### src/rtl/ClintStruct.sv
// Shared constants, state enums and helpers for the AXI-lite CLINT.
package ClintStruct;

  localparam logic [15:0] MSIP_OFF     = 16'h0000;
  localparam logic [15:0] MTIMECMP_OFF = 16'h4000;
  localparam logic [15:0] MTIME_OFF    = 16'hBFF8;

  localparam logic [1:0] RESP_OKAY   = 2'b00;
  localparam logic [1:0] RESP_SLVERR = 2'b10;

  typedef enum logic [0:0] {WIdle, WResp} wstate_t;
  typedef enum logic [0:0] {RIdle, RData} rstate_t;
  typedef enum logic [1:0] {SelMsip, SelMtimecmp, SelMtime, SelNone} sel_t;

  // Decodes addr[15:3]; the low three address bits never matter.
  function automatic sel_t decode(input logic [12:0] a);
    if (a == MSIP_OFF[15:3]) return SelMsip;
    if (a == MTIMECMP_OFF[15:3]) return SelMtimecmp;
    if (a == MTIME_OFF[15:3]) return SelMtime;
    return SelNone;
  endfunction

  function automatic logic [63:0] byte_merge(input logic [63:0] cur, input logic [63:0] wdata,
                                             input logic [7:0] strb);
    logic [63:0] res;
    res = cur;
    for (int i = 0; i < 8; i++) begin
      if (strb[i]) res[8*i +: 8] = wdata[8*i +: 8];
    end
    return res;
  endfunction

endpackage

### src/rtl/clint_timer.sv
// Prescaled 64-bit mtime counter with a strobed write port and a registered mtip compare.
module clint_timer
  import ClintStruct::*;
#(
  parameter int unsigned TICK_DIV = 1
) (
  input  logic        clk,
  input  logic        rst,
  input  logic        wr_en,
  input  logic [63:0] wr_data,
  input  logic [7:0]  wr_strb,
  input  logic [63:0] mtimecmp_next,
  output logic [63:0] mtime,
  output logic        mtip
);

  if ((TICK_DIV < 1) || (TICK_DIV > 65535)) begin : g_tick_div_check
    $error("TICK_DIV must be in 1..65535");
  end

  logic [15:0] presc_q, presc_d;
  logic [63:0] mtime_q, mtime_d;
  logic        mtip_q;
  logic        tick;

  assign tick = (presc_q == 16'(TICK_DIV - 1));

  // A bus write wins over the tick and restarts the prescale period.
  always_comb begin
    presc_d = tick ? 16'd0 : presc_q + 16'd1;
    mtime_d = tick ? mtime_q + 64'd1 : mtime_q;
    if (wr_en) begin
      presc_d = 16'd0;
      mtime_d = byte_merge(mtime_q, wr_data, wr_strb);
    end
  end

  always_ff @(posedge clk) begin
    if (rst) begin
      presc_q <= 16'd0;
      mtime_q <= 64'd0;
      mtip_q  <= 1'b0;
    end else begin
      presc_q <= presc_d;
      mtime_q <= mtime_d;
      mtip_q  <= (mtime_d >= mtimecmp_next);
    end
  end

  assign mtime = mtime_q;
  assign mtip  = mtip_q;

endmodule

### src/rtl/axi_lite_clint.sv
// AXI-lite CLINT responder: write/read FSMs, decoder, msip and mtimecmp.
// Define CLINT_SLVERR_EN to answer unmapped offsets with SLVERR instead of OKAY.
module axi_lite_clint
  import ClintStruct::*;
#(
  parameter int unsigned ADDR_WIDTH = 64,
  parameter int unsigned DATA_WIDTH = 64,
  parameter int unsigned TICK_DIV   = 1
) (
  input  logic                  clk,
  input  logic                  rst,
  input  logic [ADDR_WIDTH-1:0] s_awaddr,
  input  logic                  s_awvalid,
  output logic                  s_awready,
  input  logic [DATA_WIDTH-1:0] s_wdata,
  input  logic [7:0]            s_wstrb,
  input  logic                  s_wvalid,
  output logic                  s_wready,
  output logic [1:0]            s_bresp,
  output logic                  s_bvalid,
  input  logic                  s_bready,
  input  logic [ADDR_WIDTH-1:0] s_araddr,
  input  logic                  s_arvalid,
  output logic                  s_arready,
  output logic [DATA_WIDTH-1:0] s_rdata,
  output logic [1:0]            s_rresp,
  output logic                  s_rvalid,
  input  logic                  s_rready,
  output logic                  mtip,
  output logic                  msip
);

  if (DATA_WIDTH != 64) begin : g_data_width_check
    $error("DATA_WIDTH must be 64");
  end

`ifdef CLINT_SLVERR_EN
  localparam logic [1:0] UnmappedResp = RESP_SLVERR;
`else
  localparam logic [1:0] UnmappedResp = RESP_OKAY;
`endif

  wstate_t     wstate_q;
  rstate_t     rstate_q;
  logic        awready_q, wready_q, bvalid_q, arready_q, rvalid_q;
  logic [1:0]  bresp_q, rresp_q;
  logic [63:0] rdata_q;
  logic        aw_held_q, w_held_q;
  logic [12:0] awaddr_q;
  logic [63:0] wdata_q;
  logic [7:0]  wstrb_q;
  logic [63:0] mtimecmp_q, mtimecmp_d;
  logic        msip_q, msip_d;
  logic [63:0] mtime;

  logic        aw_hs, w_hs, ar_hs, do_write, mtime_wr;
  logic [12:0] wr_addr;
  logic [63:0] wr_data, rd_val;
  logic [7:0]  wr_strb;
  logic [1:0]  wr_resp, rd_resp;
  sel_t        wr_sel, rd_sel;
  logic        unused_addr;

  assign unused_addr = ^{s_awaddr, s_araddr};

  // Readies are only ever high in the idle state with nothing held.
  assign aw_hs = s_awvalid & awready_q;
  assign w_hs  = s_wvalid & wready_q;
  assign ar_hs = s_arvalid & arready_q;

  assign wr_addr  = aw_hs ? s_awaddr[15:3] : awaddr_q;
  assign wr_data  = w_hs ? 64'(s_wdata) : wdata_q;
  assign wr_strb  = w_hs ? s_wstrb : wstrb_q;
  assign do_write = (wstate_q == WIdle) & (aw_held_q | aw_hs) & (w_held_q | w_hs);
  assign wr_sel   = decode(wr_addr);
  assign rd_sel   = decode(s_araddr[15:3]);
  assign wr_resp  = (wr_sel == SelNone) ? UnmappedResp : RESP_OKAY;
  assign rd_resp  = (rd_sel == SelNone) ? UnmappedResp : RESP_OKAY;
  assign mtime_wr = do_write & (wr_sel == SelMtime) & (|wr_strb);

  always_comb begin
    unique case (rd_sel)
      SelMsip:     rd_val = {63'd0, msip_q};
      SelMtimecmp: rd_val = mtimecmp_q;
      SelMtime:    rd_val = mtime;
      default:     rd_val = 64'd0;
    endcase
  end

  always_comb begin
    mtimecmp_d = mtimecmp_q;
    msip_d     = msip_q;
    if (do_write && wr_sel == SelMtimecmp) mtimecmp_d = byte_merge(mtimecmp_q, wr_data, wr_strb);
    if (do_write && wr_sel == SelMsip && wr_strb[0]) msip_d = wr_data[0];
  end

  always_ff @(posedge clk) begin
    if (rst) begin
      mtimecmp_q <= '1;
      msip_q     <= 1'b0;
    end else begin
      mtimecmp_q <= mtimecmp_d;
      msip_q     <= msip_d;
    end
  end

  always_ff @(posedge clk) begin
    if (rst) begin
      wstate_q  <= WIdle;
      awready_q <= 1'b0;
      wready_q  <= 1'b0;
      bvalid_q  <= 1'b0;
      bresp_q   <= RESP_OKAY;
      aw_held_q <= 1'b0;
      w_held_q  <= 1'b0;
      awaddr_q  <= 13'd0;
      wdata_q   <= 64'd0;
      wstrb_q   <= 8'd0;
    end else begin
      case (wstate_q)
        WIdle: begin
          if (aw_hs) begin
            aw_held_q <= 1'b1;
            awaddr_q  <= s_awaddr[15:3];
          end
          if (w_hs) begin
            w_held_q <= 1'b1;
            wdata_q  <= s_wdata;
            wstrb_q  <= s_wstrb;
          end
          if (do_write) begin
            wstate_q  <= WResp;
            bvalid_q  <= 1'b1;
            bresp_q   <= wr_resp;
            awready_q <= 1'b0;
            wready_q  <= 1'b0;
          end else begin
            awready_q <= ~(aw_held_q | aw_hs);
            wready_q  <= ~(w_held_q | w_hs);
          end
        end
        WResp: begin
          if (s_bready) begin
            wstate_q  <= WIdle;
            bvalid_q  <= 1'b0;
            aw_held_q <= 1'b0;
            w_held_q  <= 1'b0;
            awready_q <= 1'b1;
            wready_q  <= 1'b1;
          end
        end
        default: wstate_q <= WIdle;
      endcase
    end
  end

  always_ff @(posedge clk) begin
    if (rst) begin
      rstate_q  <= RIdle;
      arready_q <= 1'b0;
      rvalid_q  <= 1'b0;
      rdata_q   <= 64'd0;
      rresp_q   <= RESP_OKAY;
    end else begin
      case (rstate_q)
        RIdle: begin
          arready_q <= 1'b1;
          if (ar_hs) begin
            rstate_q  <= RData;
            arready_q <= 1'b0;
            rvalid_q  <= 1'b1;
            rdata_q   <= rd_val;
            rresp_q   <= rd_resp;
          end
        end
        RData: begin
          if (s_rready) begin
            rstate_q  <= RIdle;
            rvalid_q  <= 1'b0;
            arready_q <= 1'b1;
          end
        end
        default: rstate_q <= RIdle;
      endcase
    end
  end

  clint_timer #(
    .TICK_DIV(TICK_DIV)
  ) u_timer (
    .clk           (clk),
    .rst           (rst),
    .wr_en         (mtime_wr),
    .wr_data       (wr_data),
    .wr_strb       (wr_strb),
    .mtimecmp_next (mtimecmp_d),
    .mtime         (mtime),
    .mtip          (mtip)
  );

  assign s_awready = awready_q;
  assign s_wready  = wready_q;
  assign s_bvalid  = bvalid_q;
  assign s_bresp   = bresp_q;
  assign s_arready = arready_q;
  assign s_rvalid  = rvalid_q;
  assign s_rdata   = DATA_WIDTH'(rdata_q);
  assign s_rresp   = rresp_q;
  assign msip      = msip_q;

endmodule

### config.mk
export PLATFORM = ihp-sg13g2
export DESIGN_NAME = axi_lite_clint
export DESIGN_NICKNAME = d
export VERILOG_FILES = /design/src/rtl/ClintStruct.sv /design/src/rtl/clint_timer.sv /design/src/rtl/axi_lite_clint.sv
export SDC_FILE = /design/constraint.sdc
export NUM_CORES = 1
export LEC_CHECK = 0
export ABC_AREA = 0
export ABC_CLOCK_PERIOD_IN_PS = 5570
export BUFFER_PORTS_ARGS = -buffer_cell sg13g2_buf_2
export CAP_MARGIN = 5
export CORE_AREA = 18 18 280 283
export DETAILED_ROUTE_END_ITERATION = 16
export DIE_AREA = 0 0 298 301
export GPL_TIMING_DRIVEN = 0
export PLACE_DENSITY = 0.71
export SLEW_MARGIN = 20
export SYNTH_ARGS = -nofsm -noshare
export SYNTH_HDL_FRONTEND = slang
export SYNTH_SLANG_ARGS = --single-unit
### constraint.sdc
create_clock -name clk -period 5.57 [get_ports clk]
set_clock_uncertainty 0.15 [all_clocks]
set_input_delay 0 -clock clk [delete_from_list [all_inputs] [get_ports clk]]
set_output_delay 0 -clock clk [all_outputs]
set_load 0.005 [all_outputs]
==> results by group, run 1 <==
Floorplan
  • Die H: 301 um
  • N_taps: 0
  • Die width: 298 um
  • Die ar.: 89700 sq um
  • # rows: 69
  • Top-Level Pins: 282
  • Core area: 68230 sq um
  • Starting Density: 0.4956

Synth
  • YS warnings: 1
  • Synth cell types: 35
  • Top cells by area, synth: dfrbpq_1 44%, nor2_1 5.3%, a21oi_1 5.1%
  • Cell Area, Synth: 33810 sq um
  • Sequential share of the synthesized area: 0.4405
  • Cell count after synthesis: 2280
  • Yosys top cell area share: 0.4405
  • Synth Register Bits: 304
  • Synth area leader: dfrbpq_1
  • Syn Area/Cell: 14.83 sq um

CTS
  • Post-CTS resize count: 0
  • Setup Buffers After CTS: 0
  • Total CTS buffers: 47
  • Reg clk slew, reported paths: 0.03 ns
  • TritonCTS clock tree: built
  • CTS H-tree lvls: 3
  • Hold buffer count at CTS: 85
  • Clk Latency, worst-skew pair: 0.33 ns
  • Sink Count: 304
  • Clock buffer depth: 3
  • Root Buffer: buf_8

Route
  • Routed wire per std cell: 33.22 um
  • Antenna Violating Nets Remaining: 0
  • Initial DRC Count: 1430
  • DRT Wirelength: 100500 um
  • DR DRC count: 0
  • Via count: 19300
  • Vias per cell: 6.382
  • DR pass1 iterations: 5

STA
  • Final hold vios: 0
  • Min Tclk post-route: 4.896 ns
  • Final setup fails: 0
  • Final setup margin: 0.6743 ns
  • Final hold slack: 0.03483 ns
  • RSZ-0062 raised after global routing: no
  • Setup TNS: 0 ns
  • Period utilisation layout: 0.8789
  • Count of pins over their slew limit: 0
  • Pins over their fanout limit: 0
  • Fmax: 0.2043 GHz
  • Slew @ Worst Pin: 0.7437 ns
  • Max transition margin: 0.7034

Global route
  • First-pass GRT wire length: 146500 um
  • Largest net degree at the start of global routing: 9
  • Global Route Usage Sum: 0.1447
  • GRT overflow: 0
  • Vias in the first global route: 18860
  • Initial antenna violation count: 0

Power and ir drop
  • Comb power frac: 0.094
  • Switch share: 0.1899
  • P_leak: 1859 nW
  • Worst vdd ir: 3.943 mV
  • Clock Power Share: 0.342
  • Internal: 4.331 mW
  • Switch Pwr: 1.016 mW
  • Pwr Density: 127.5 nW/um^2
  • Flop pwr share: 0.564

Critical path
  • CP dominant cell by count: buf_1
  • Worst stage delay on the critical path: 0.34 ns
  • Crit path max-delay family: buffers and inverters
  • CP startpoint kind: register
  • Crit end category: register
  • Slowest cell on the critical path: nand4_1
  • Worst Path Required: 5.59 ns
  • CP cell instances: nand2_1 -> a21oi_1 -> nand2_1 -> buf_2 -> buf_1 -> nor3_1 -> buf_4 -> buf_1 -> buf_4 -> buf_1 -> buf_2 -> buf_1 -> a22oi_1 -> nand2_1 -> xnor2_1 -> o21ai_1 -> nor4_1 -> nand4_1 -> nor2_2 -> a221oi_1 -> a21o_1 -> a221oi_1
  • CP Max Fanout: 8
  • WP data arrival: 4.91 ns
  • Critical path buffer and inverter count: 8
  • Critical path class: register to register

Placed design
  • Dpl cell area: 38550 sq um
  • Inst Count DP: 2890
  • IO Port Bufs: 173
  • Post-Place Worst Slack: 0.8651 ns
  • HPWL after detailed placement: 81500 um
  • Placer congestion estimate: 0.5607

Finish
  • Final Instance Count excl. Fillers: 3024
  • Share of layout cells above drive strength 1: 0.09954
  • Nets@finish: 3231
  • N_diodes: 0
  • Fillers: 3673
  • Post-route cell area: 41970 sq um
  • Area Overhead vs Synth: 24.12%

Status
  • Status: finished, final reports clean

Job
  • MaxCap Viol Count: 0

Hold path
  • Worst Hold Class: input port to register
## worst reg2reg max path, stage by stage, from the launching register on
cell	delay (ns)
dfrbpq_1	0.24
nand2_1	0.20
a21oi_1	0.33
nand2_1	0.11
buf_2	0.11
buf_1	0.18
nor3_1	0.15
buf_4	0.15
buf_1	0.28
buf_4	0.21
buf_1	0.33
buf_2	0.24
buf_1	0.33
a22oi_1	0.15
nand2_1	0.10
xnor2_1	0.11
o21ai_1	0.06
nor4_1	0.20
nand4_1	0.34
nor2_2	0.20
a221oi_1	0.19
a21o_1	0.21
a221oi_1	0.18
## path summary, 6_finish.rpt
| check | from | endpoint | cells after the start | slack (ns) |
|---|---|---|---|---|
| worst min register to register | wdata_q[0]$_SDFFE_PP0N_ | wdata_q[0]$_SDFFE_PP0N_ | 2 | 0.15 |
| worst max-delay path | s_awready$_SDFFE_PP0P_ | u_timer.mtip$_SDFF_PP0_ | 22 | 0.67 |
| worst max register to register | s_awready$_SDFFE_PP0P_ | u_timer.mtip$_SDFF_PP0_ | 22 | 0.67 |
| worst min-delay path | s_wstrb[5] | wstrb_q[5]$_SDFFE_PP0N_ | 5 | 0.03 |
## power by group through the flow
stage | Combinational (mW) | Sequential [mW] | Clock (mW)
after floorplan | 0.235 | 3.03 | 0
after global placement | 0.412 | 3.04 | 0
after detailed placement | 0.450 | 3.04 | 0
after CTS | 0.489 | 3.02 | 1.82
after global routing | 0.543 | 3.02 | 1.91
final | 0.502 | 3.02 | 1.83
## stage by stage
stage,power [mW],utilization
2_1_floorplan,3.269,-
3_3_place_gp,3.450,0.5511
3_5_place_dp,3.491,0.5651
4_1_cts,5.331,0.6151
5_1_grt,5.477,0.6151
6_report,5.349,0.6151
## cell families (layout without fill, tap and decap cells)
| kind of cell | after synthesis | count (layout) | share of synthesized area |
|---|---|---|---|
| AO/OA/AOI/OAI | 440 | 440 | 0.1373 |
| multiplexers | 93 | 93 | 0.04990 |
| other | 2 | 308 | 0.0004293 |
| flip-flops | 304 | 304 | 0.4405 |
| buffers and inverters | 346 | 784 | 0.07845 |
| AND/OR/NAND/NOR | 1043 | 1043 | 0.2711 |
| XOR/XNOR | 52 | 52 | 0.02232 |
## cell usage after synthesis, drive strengths merged
cell type / count
a22oi: 28
dfrbpq: 304
a21oi: 191
and4: 14
a21o: 25
o21ai: 104
nor4: 53
or4: 6
xor2: 24
inv: 66
nand2: 234
nand2b: 48
nand3: 54
nor2b: 18
nand4: 58
mux2: 93
tiehi: 1
and2: 82
a221oi: 92
nor3: 124
nor2: 250
nand3b: 11
xnor2: 28
or3: 7
and3: 25
or2: 59
tielo: 1
buf: 280
## flip-flops by register name (all words and copies together) (netlist names), 8 cells and up
| signal | count |
|---|---|
| mtimecmp_q | 64 |
| s_rdata | 64 |
| u_timer.mtime | 64 |
| wdata_q | 64 |
| u_timer.presc_q | 16 |
| awaddr_q | 13 |
| wstrb_q | 8 |
## cells in the final DEF, fill, tap and decap left out
cell / instances
buf_1: 346
dfrbpq_1: 304
tiehi: 304
nor2_1: 249
nand2_1: 234
buf_2: 215
a21oi_1: 189
nor3_1: 122
o21ai_1: 104
mux2_1: 93
a221oi_1: 92
dlygate4sd3_1: 85
and2_1: 82
inv_1: 66
or2_1: 59
nand4_1: 58
nand3_1: 54
nand2b_1: 48
nor4_1: 44
buf_16: 40
xnor2_1: 28
a22oi_1: 28
and3_1: 25
a21o_1: 25
xor2_1: 24
buf_4: 21
nor2b_1: 18
and4_1: 14
nand3b_1: 11
buf_8: 11
nor4_2: 9
or3_1: 7
or4_1: 6
tielo: 4
a21oi_2: 2
nor3_2: 2
nor2_2: 1
## routing by layer
| layer | wire, um | track usage | vias up |
|---|---|---|---|
| Metal3 | 44610 | 0.2297 | 1043 |
| Metal2 | 46130 | 0.3414 | 8938 |
| Metal5 | 437 | 0.001867 | - |
| Metal4 | 9291 | 0.01957 | 24 |
| Metal1 | - | - | 9293 |
## layout make-up
type / instances / area [sq um] / area share
tie cells: 308 / 2235 / 0.05326
flip-flops and latches: 304 / 14890 / 0.3548
inverters: 66 / 359.3 / 0.008560
plain buffers: 280 / 2293 / 0.05465
repair buffers: 389 / 3908 / 0.09312
clock buffers: 49 / 2027 / 0.04829
multi-input cells: 1628 / 16250 / 0.3873
(Power assumes the default switching activity.)
==> run 2, diff against run 1 <==
- GPL_TIMING_DRIVEN: 0 -> default
- MAX_ROUTING_LAYER: default -> Metal4
==> results by group, run 2 (synthesized netlist as in run 1, its figures left out) <==
Status
  • Status: finished, final reports clean

CTS
  • Clock buffer depth: 3 (unchanged)
  • Root Buffer: buf_8
  • Reg clk slew, reported paths: 0.03 ns (about the same)
  • Setup Buffers After CTS: 0 (unchanged)
  • Hold buffer count at CTS: 100 (+18%)
  • Clk Latency, worst-skew pair: 0.32 ns (about the same)
  • TritonCTS clock tree: built
  • Post-CTS resize count: 0 (unchanged)
  • Total CTS buffers: 47 (unchanged)
  • CTS H-tree lvls: 3 (unchanged)
  • Sink Count: 304 (unchanged)

Global route
  • Global Route Usage Sum: 0.1619 (+0.01723)
  • Vias in the first global route: 17560 (-6.9%)
  • First-pass GRT wire length: 124400 um (-15%)
  • Initial antenna violation count: 0 (unchanged)
  • GRT overflow: 0 (unchanged)
  • Largest net degree at the start of global routing: 9 (unchanged)

Critical path
  • Critical path class: register to register
  • Crit end category: register
  • Critical path buffer and inverter count: 2 (-6)
  • Worst Path Required: 5.57 ns (-0.02 ns)
  • Crit path max-delay family: simple AND/OR/NAND/NOR gates
  • WP data arrival: 4.13 ns (-0.78 ns)
  • Worst stage delay on the critical path: 0.74 ns (+0.40 ns)
  • Slowest cell on the critical path: nor3_1
  • CP Max Fanout: 7 (-1)
  • CP startpoint kind: register
  • CP dominant cell by count: nor4_1
  • CP cell instances: nand2_1 -> nor4_1 -> a21oi_1 -> nor3_1 -> buf_1 -> buf_1 -> mux2_1 -> o21ai_1 -> nor2b_1 -> o21ai_1 -> nor4_1 -> nand3_1 -> a21oi_1 -> nor4_1 -> a21o_1 -> a221oi_1

STA
  • Pins over their fanout limit: 0 (unchanged)
  • Slew @ Worst Pin: 0.9311 ns (+0.1874 ns)
  • Period utilisation layout: 0.7410 (-0.1380)
  • Setup TNS: 0 ns (unchanged)
  • Final setup fails: 0 (unchanged)
  • Fmax: 0.2423 GHz (+19%)
  • Max transition margin: 0.6286 (-0.07474)
  • Final hold slack: 0.01990 ns (-0.01492 ns)
  • RSZ-0062 raised after global routing: no
  • Count of pins over their slew limit: 0 (unchanged)
  • Final hold vios: 0 (unchanged)
  • Min Tclk post-route: 4.127 ns (-0.7685 ns)

Finish
  • Nets@finish: 3015 (-6.7%)
  • Fillers: 3643 (-0.82%)
  • Most frequent cells in the layout: 304 x dfrbpq_1, 304 x tiehi, 249 x nor2_1
  • N_diodes: 0 (unchanged)
  • Share of layout cells above drive strength 1: 0.08476 (-0.01478)
  • Area Overhead vs Synth: 19.12%

Route
  • Metal3 WL post-DR: 35610 um (-20%)
  • DR pass1 iterations: 5 (unchanged)
  • Vias per cell: 6.313 (-1.1%)
  • Initial DRC Count: 1368 (-4.3%)
  • DRT Wirelength: 81280 um (-19%)
  • Metal2 WL: 40790 um (-12%)
  • Via count: 17730 (-8.1%)
  • Routed length on Metal4: 4884 um (-47%)
  • Routed wire per std cell: 28.95 um (-13%)
  • DR DRC count: 0 (unchanged)
  • Antenna Violating Nets Remaining: 0 (unchanged)

Floorplan
  • Top-Level Pins: 282 (unchanged)
  • # rows: 69 (unchanged)
  • Die H: 301 um (unchanged)
  • N_taps: 0 (unchanged)
  • Die width: 298 um (unchanged)
  • Die ar.: 89700 sq um (unchanged)
  • Starting Density: 0.4956 (unchanged)
  • Core area: 68230 sq um (unchanged)

Placed design
  • Placer congestion estimate: 0.6901 (+23%)
  • HPWL after detailed placement: 63870 um (-22%)
  • IO Port Bufs: 175 (+1.2%)

Job
  • MaxCap Viol Count: 0 (unchanged)

Power and ir drop
  • P_leak: 1969 nW (+5.9%)
  • Worst vdd ir: 2.286 mV (-42%)
  • PnR Total Power: 5.280 mW (-1.3%)
  • Pwr Density: 131.1 nW/um^2 (+2.9%)

Hold path
  • Worst Hold Class: input port to register
run 2: where the power goes:
part           internal (mW)  switching, mW
clock                   1.16          0.659
combinational          0.171          0.268
sequential              2.99         0.0309
run 2: final cells by class:
| cell class | instances | area [sq um] | share of cell area |
|---|---|---|---|
| repair buffers | 453 | 4512 | 0.1120 |
| flip-flops and latches | 304 | 14890 | 0.3697 |
| clock buffers | 49 | 2027 | 0.05032 |
| tie cells | 308 | 2235 | 0.05550 |
| multi-input cells | 1628 | 16250 | 0.4035 |
| inverters | 66 | 359.3 | 0.008919 |
run 2: worst min-delay path: stages:
cell and delay [ns]:
buf_2 0.08, mux2_1 0.22, nand2_1 0.07, a21oi_1 0.07
run 2: final timing paths:
| path | endpoint | depth (start not counted) | startpoint | slack [ns] |
|---|---|---|---|---|
| worst max-delay path | u_timer.mtip$_SDFF_PP0_ | 16 | s_awready$_SDFFE_PP0P_ | 1.44 |
| worst min-delay path | wstrb_q[3]$_SDFFE_PP0N_ | 4 | s_wstrb[3] | 0.02 |
| worst max register to register | u_timer.mtip$_SDFF_PP0_ | 16 | s_awready$_SDFFE_PP0P_ | 1.44 |
| worst min register to register | wdata_q[32]$_SDFFE_PP0N_ | 2 | wdata_q[32]$_SDFFE_PP0N_ | 0.14 |
run 2: metal layers:
metal	share of wire	GRT usage
Metal2	0.50	0.2908
Metal3	0.44	0.1822
Metal4	0.060	0.006991
Metal5	0	-
run 2: through the flow:
| stage | util | worst slack [ns] | instances | area (sq um) |
|---|---|---|---|---|
| detailed placement | 0.5367 | 1.573 | 2659 | 36620 |
| finish | 0.5903 | 1.443 | 2808 | 40280 |
| CTS | 0.5903 | 1.530 | 2808 | 40280 |
| global route | 0.5903 | 1.167 | 2808 | 40280 |
| floorplan | - | 2.797 | 2586 | 36030 |
| global placement | 0.5367 | 1.644 | 2659 | 36620 |
==> run 3, diff against run 2 <==
- ABC_CLOCK_PERIOD_IN_PS: 5570 -> 4200
- clock period: 5.57 -> 4.2 ns (I/O delays scaled with it)
==> results by group, run 3 (synthesized netlist as in run 1, its figures left out) <==
Critical path
  • Slowest cell on the critical path: nand3_1
  • Critical path class: register to register
  • CP startpoint kind: register
  • Crit Reg-Reg Startpoint: s_awready$_SDFFE_PP0P_
  • Critical path buffer and inverter count: 1 (-1)
  • Critical path origin: s_awready$_SDFFE_PP0P_
  • CP Max Fanout: 8 (+1)
  • Worst stage delay on the critical path: 0.46 ns (-0.28 ns)
  • WP data arrival: 3.76 ns (-0.37 ns)
  • Crit end category: register
  • CP cell instances: nand2_1 -> a21o_1 -> nor2_1 -> nand3_1 -> buf_1 -> mux2_1 -> o21ai_1 -> xnor2_1 -> nand4_1 -> nor4_2 -> nand4_1 -> nor2_2 -> a221oi_1 -> a21o_1 -> a221oi_1
  • Crit path max-delay family: simple AND/OR/NAND/NOR gates
  • Worst Path Required: 4.23 ns (-1.34 ns)

CTS
  • CTS H-tree lvls: 3 (unchanged)
  • Reg clk slew, reported paths: 0.03 ns (about the same)
  • Clk Latency, worst-skew pair: 0.32 ns (about the same)
  • Post-CTS resize count: 0 (unchanged)
  • Clock buffer depth: 3 (unchanged)
  • Sink Count: 304 (unchanged)
  • Setup Buffers After CTS: 0 (unchanged)
  • Root Buffer: buf_8
  • TritonCTS clock tree: built
  • Total CTS buffers: 47 (unchanged)

Job
  • MaxCap Viol Count: 0 (unchanged)

Global route
  • GRT overflow: 0 (unchanged)
  • Largest net degree at the start of global routing: 9 (unchanged)
  • Global Route Usage Sum: 0.1611 (-0.0008371)
  • Initial antenna violation count: 0 (unchanged)
  • Vias in the first global route: 17790 (+1.3%)
  • First-pass GRT wire length: 124100 um (-0.22%)

Finish
  • Area of the multi-input gates: 16250 sq um (unchanged)
  • Nets@finish: 3028 (+0.43%)
  • N_diodes: 0 (unchanged)
  • Share of layout cells above drive strength 1: 0.08437 (-0.0003906)
  • Area taken by flip-flops and latches: 14890 sq um (unchanged)
  • Final core utilization: 0.5917 (+0.001383)
  • Fillers: 3654 (+0.30%)
  • Area Overhead vs Synth: 19.40%
  • Most frequent cells in the layout: 304 x dfrbpq_1, 304 x tiehi, 249 x nor2_1

STA
  • Final hold vios: 0 (unchanged)
  • Final setup fails: 0 (unchanged)
  • Min Tclk post-route: 3.736 ns (-0.3916 ns)
  • Setup TNS: 0 ns (unchanged)
  • Count of pins over their slew limit: 0 (unchanged)
  • RSZ-0062 raised after global routing: no
  • Slew @ Worst Pin: 0.6354 ns (-0.2957 ns)
  • Max transition margin: 0.7466 (+0.1179)
  • Final hold slack: 0.03368 ns (+0.01378 ns)
  • Pins over their fanout limit: 0 (unchanged)
  • Period utilisation layout: 0.8894 (+0.1485)
  • Fmax: 0.2677 GHz (+10%)
  • Final setup margin: 0.4644 ns (-0.9784 ns)

Power and ir drop
  • Pwr Density: 173.1 nW/um^2 (+32%)
  • P_leak: 1957 nW (-0.63%)
  • Worst vdd ir: 3.574 mV (+56%)

Route
  • DRT Wirelength: 81040 um (-0.29%)
  • Routed wire per std cell: 28.73 um (-0.75%)
  • Antenna Violating Nets Remaining: 0 (unchanged)
  • DR DRC count: 0 (unchanged)
  • DR pass1 iterations: 5 (unchanged)
  • Vias per cell: 6.279 (-0.55%)
  • Via count: 17710 (-0.085%)
  • Initial DRC Count: 1213 (-11%)

Floorplan
  • Starting Density: 0.4956 (unchanged)
  • Die H: 301 um (unchanged)
  • # rows: 69 (unchanged)
  • Die width: 298 um (unchanged)
  • Die ar.: 89700 sq um (unchanged)
  • Core area: 68230 sq um (unchanged)
  • Top-Level Pins: 282 (unchanged)
  • N_taps: 0 (unchanged)

Hold path
  • Hold path start: s_wstrb[5]
  • Worst Hold Class: input port to register

Status
  • Status: finished, final reports clean

Placed design
  • IO Port Bufs: 175 (unchanged)
  • Post-Place Worst Slack: 0.5589 ns (-1.014 ns)
  • HPWL after detailed placement: 64610 um (+1.2%)
  • Placer congestion estimate: 0.6985 (+1.2%)
==> run 3: path summary, 6_finish.rpt <==
| path | slack, ns | end | cells after the start |
|---|---|---|---|
| worst max-delay path | 0.46 | u_timer.mtip$_SDFF_PP0_ | 15 |
| worst min-delay path | 0.03 | wstrb_q[5]$_SDFFE_PP0N_ | 5 |
| worst max register to register | 0.46 | u_timer.mtip$_SDFF_PP0_ | 15 |
| worst min register to register | 0.15 | wdata_q[15]$_SDFFE_PP0N_ | 2 |
==> run 3: metrics by stage <==
stage	power, mW	area, sq um	cells
global placement	4.538	36710	2672
detailed placement	4.551	36710	2672
global route	7.176	40370	2821
floorplan	4.336	36030	2586
CTS	6.995	40370	2821
finish	6.987	40370	2821
==> run 3: repair_timing <==
| action | 4_1_cts | 5_1_grt |
|---|---|---|
| hold buffers | 100 | 0 |
| hold endpoints to repair | 143 | 0 |
| endpoints found under the setup margin | 0 | 0 |
==> run 3: metal layers <==
metal	global-route usage	vias to the layer above	wire (um)
Metal1	-	8872	-
Metal2	0.2893	8191	41040
Metal3	0.1802	650	35330
Metal4	0.008341	0	4673
Metal5	-	-	0
==> run 3: worst register-to-register path, delay by kind of cell (launching register included) <==
| kind | cells | stage delay [ns] |
|---|---|---|
| simple gates | 7 | 1.76 |
| compound gates | 5 | 0.89 |
| buf+inv | 1 | 0.26 |
| flops | 1 | 0.24 |
| mux | 1 | 0.16 |
| xor+xnor | 1 | 0.16 |
==> run 3: power by group <==
part | switching, mW | internal, mW
combinational | 0.354 | 0.229
sequential | 0.0405 | 3.97
clock | 0.859 | 1.54
total | 1.25 | 5.73
==> run 3: area by class of cell <==
cell class / count / area share
Multi-Input combinational cell: 1628 / 0.4026
Tie cell: 308 / 0.05537
Sequential cell: 304 / 0.3689
Inverter: 66 / 0.008898
Clock buffer: 49 / 0.05020
Timing Repair Buffer: 466 / 0.1141
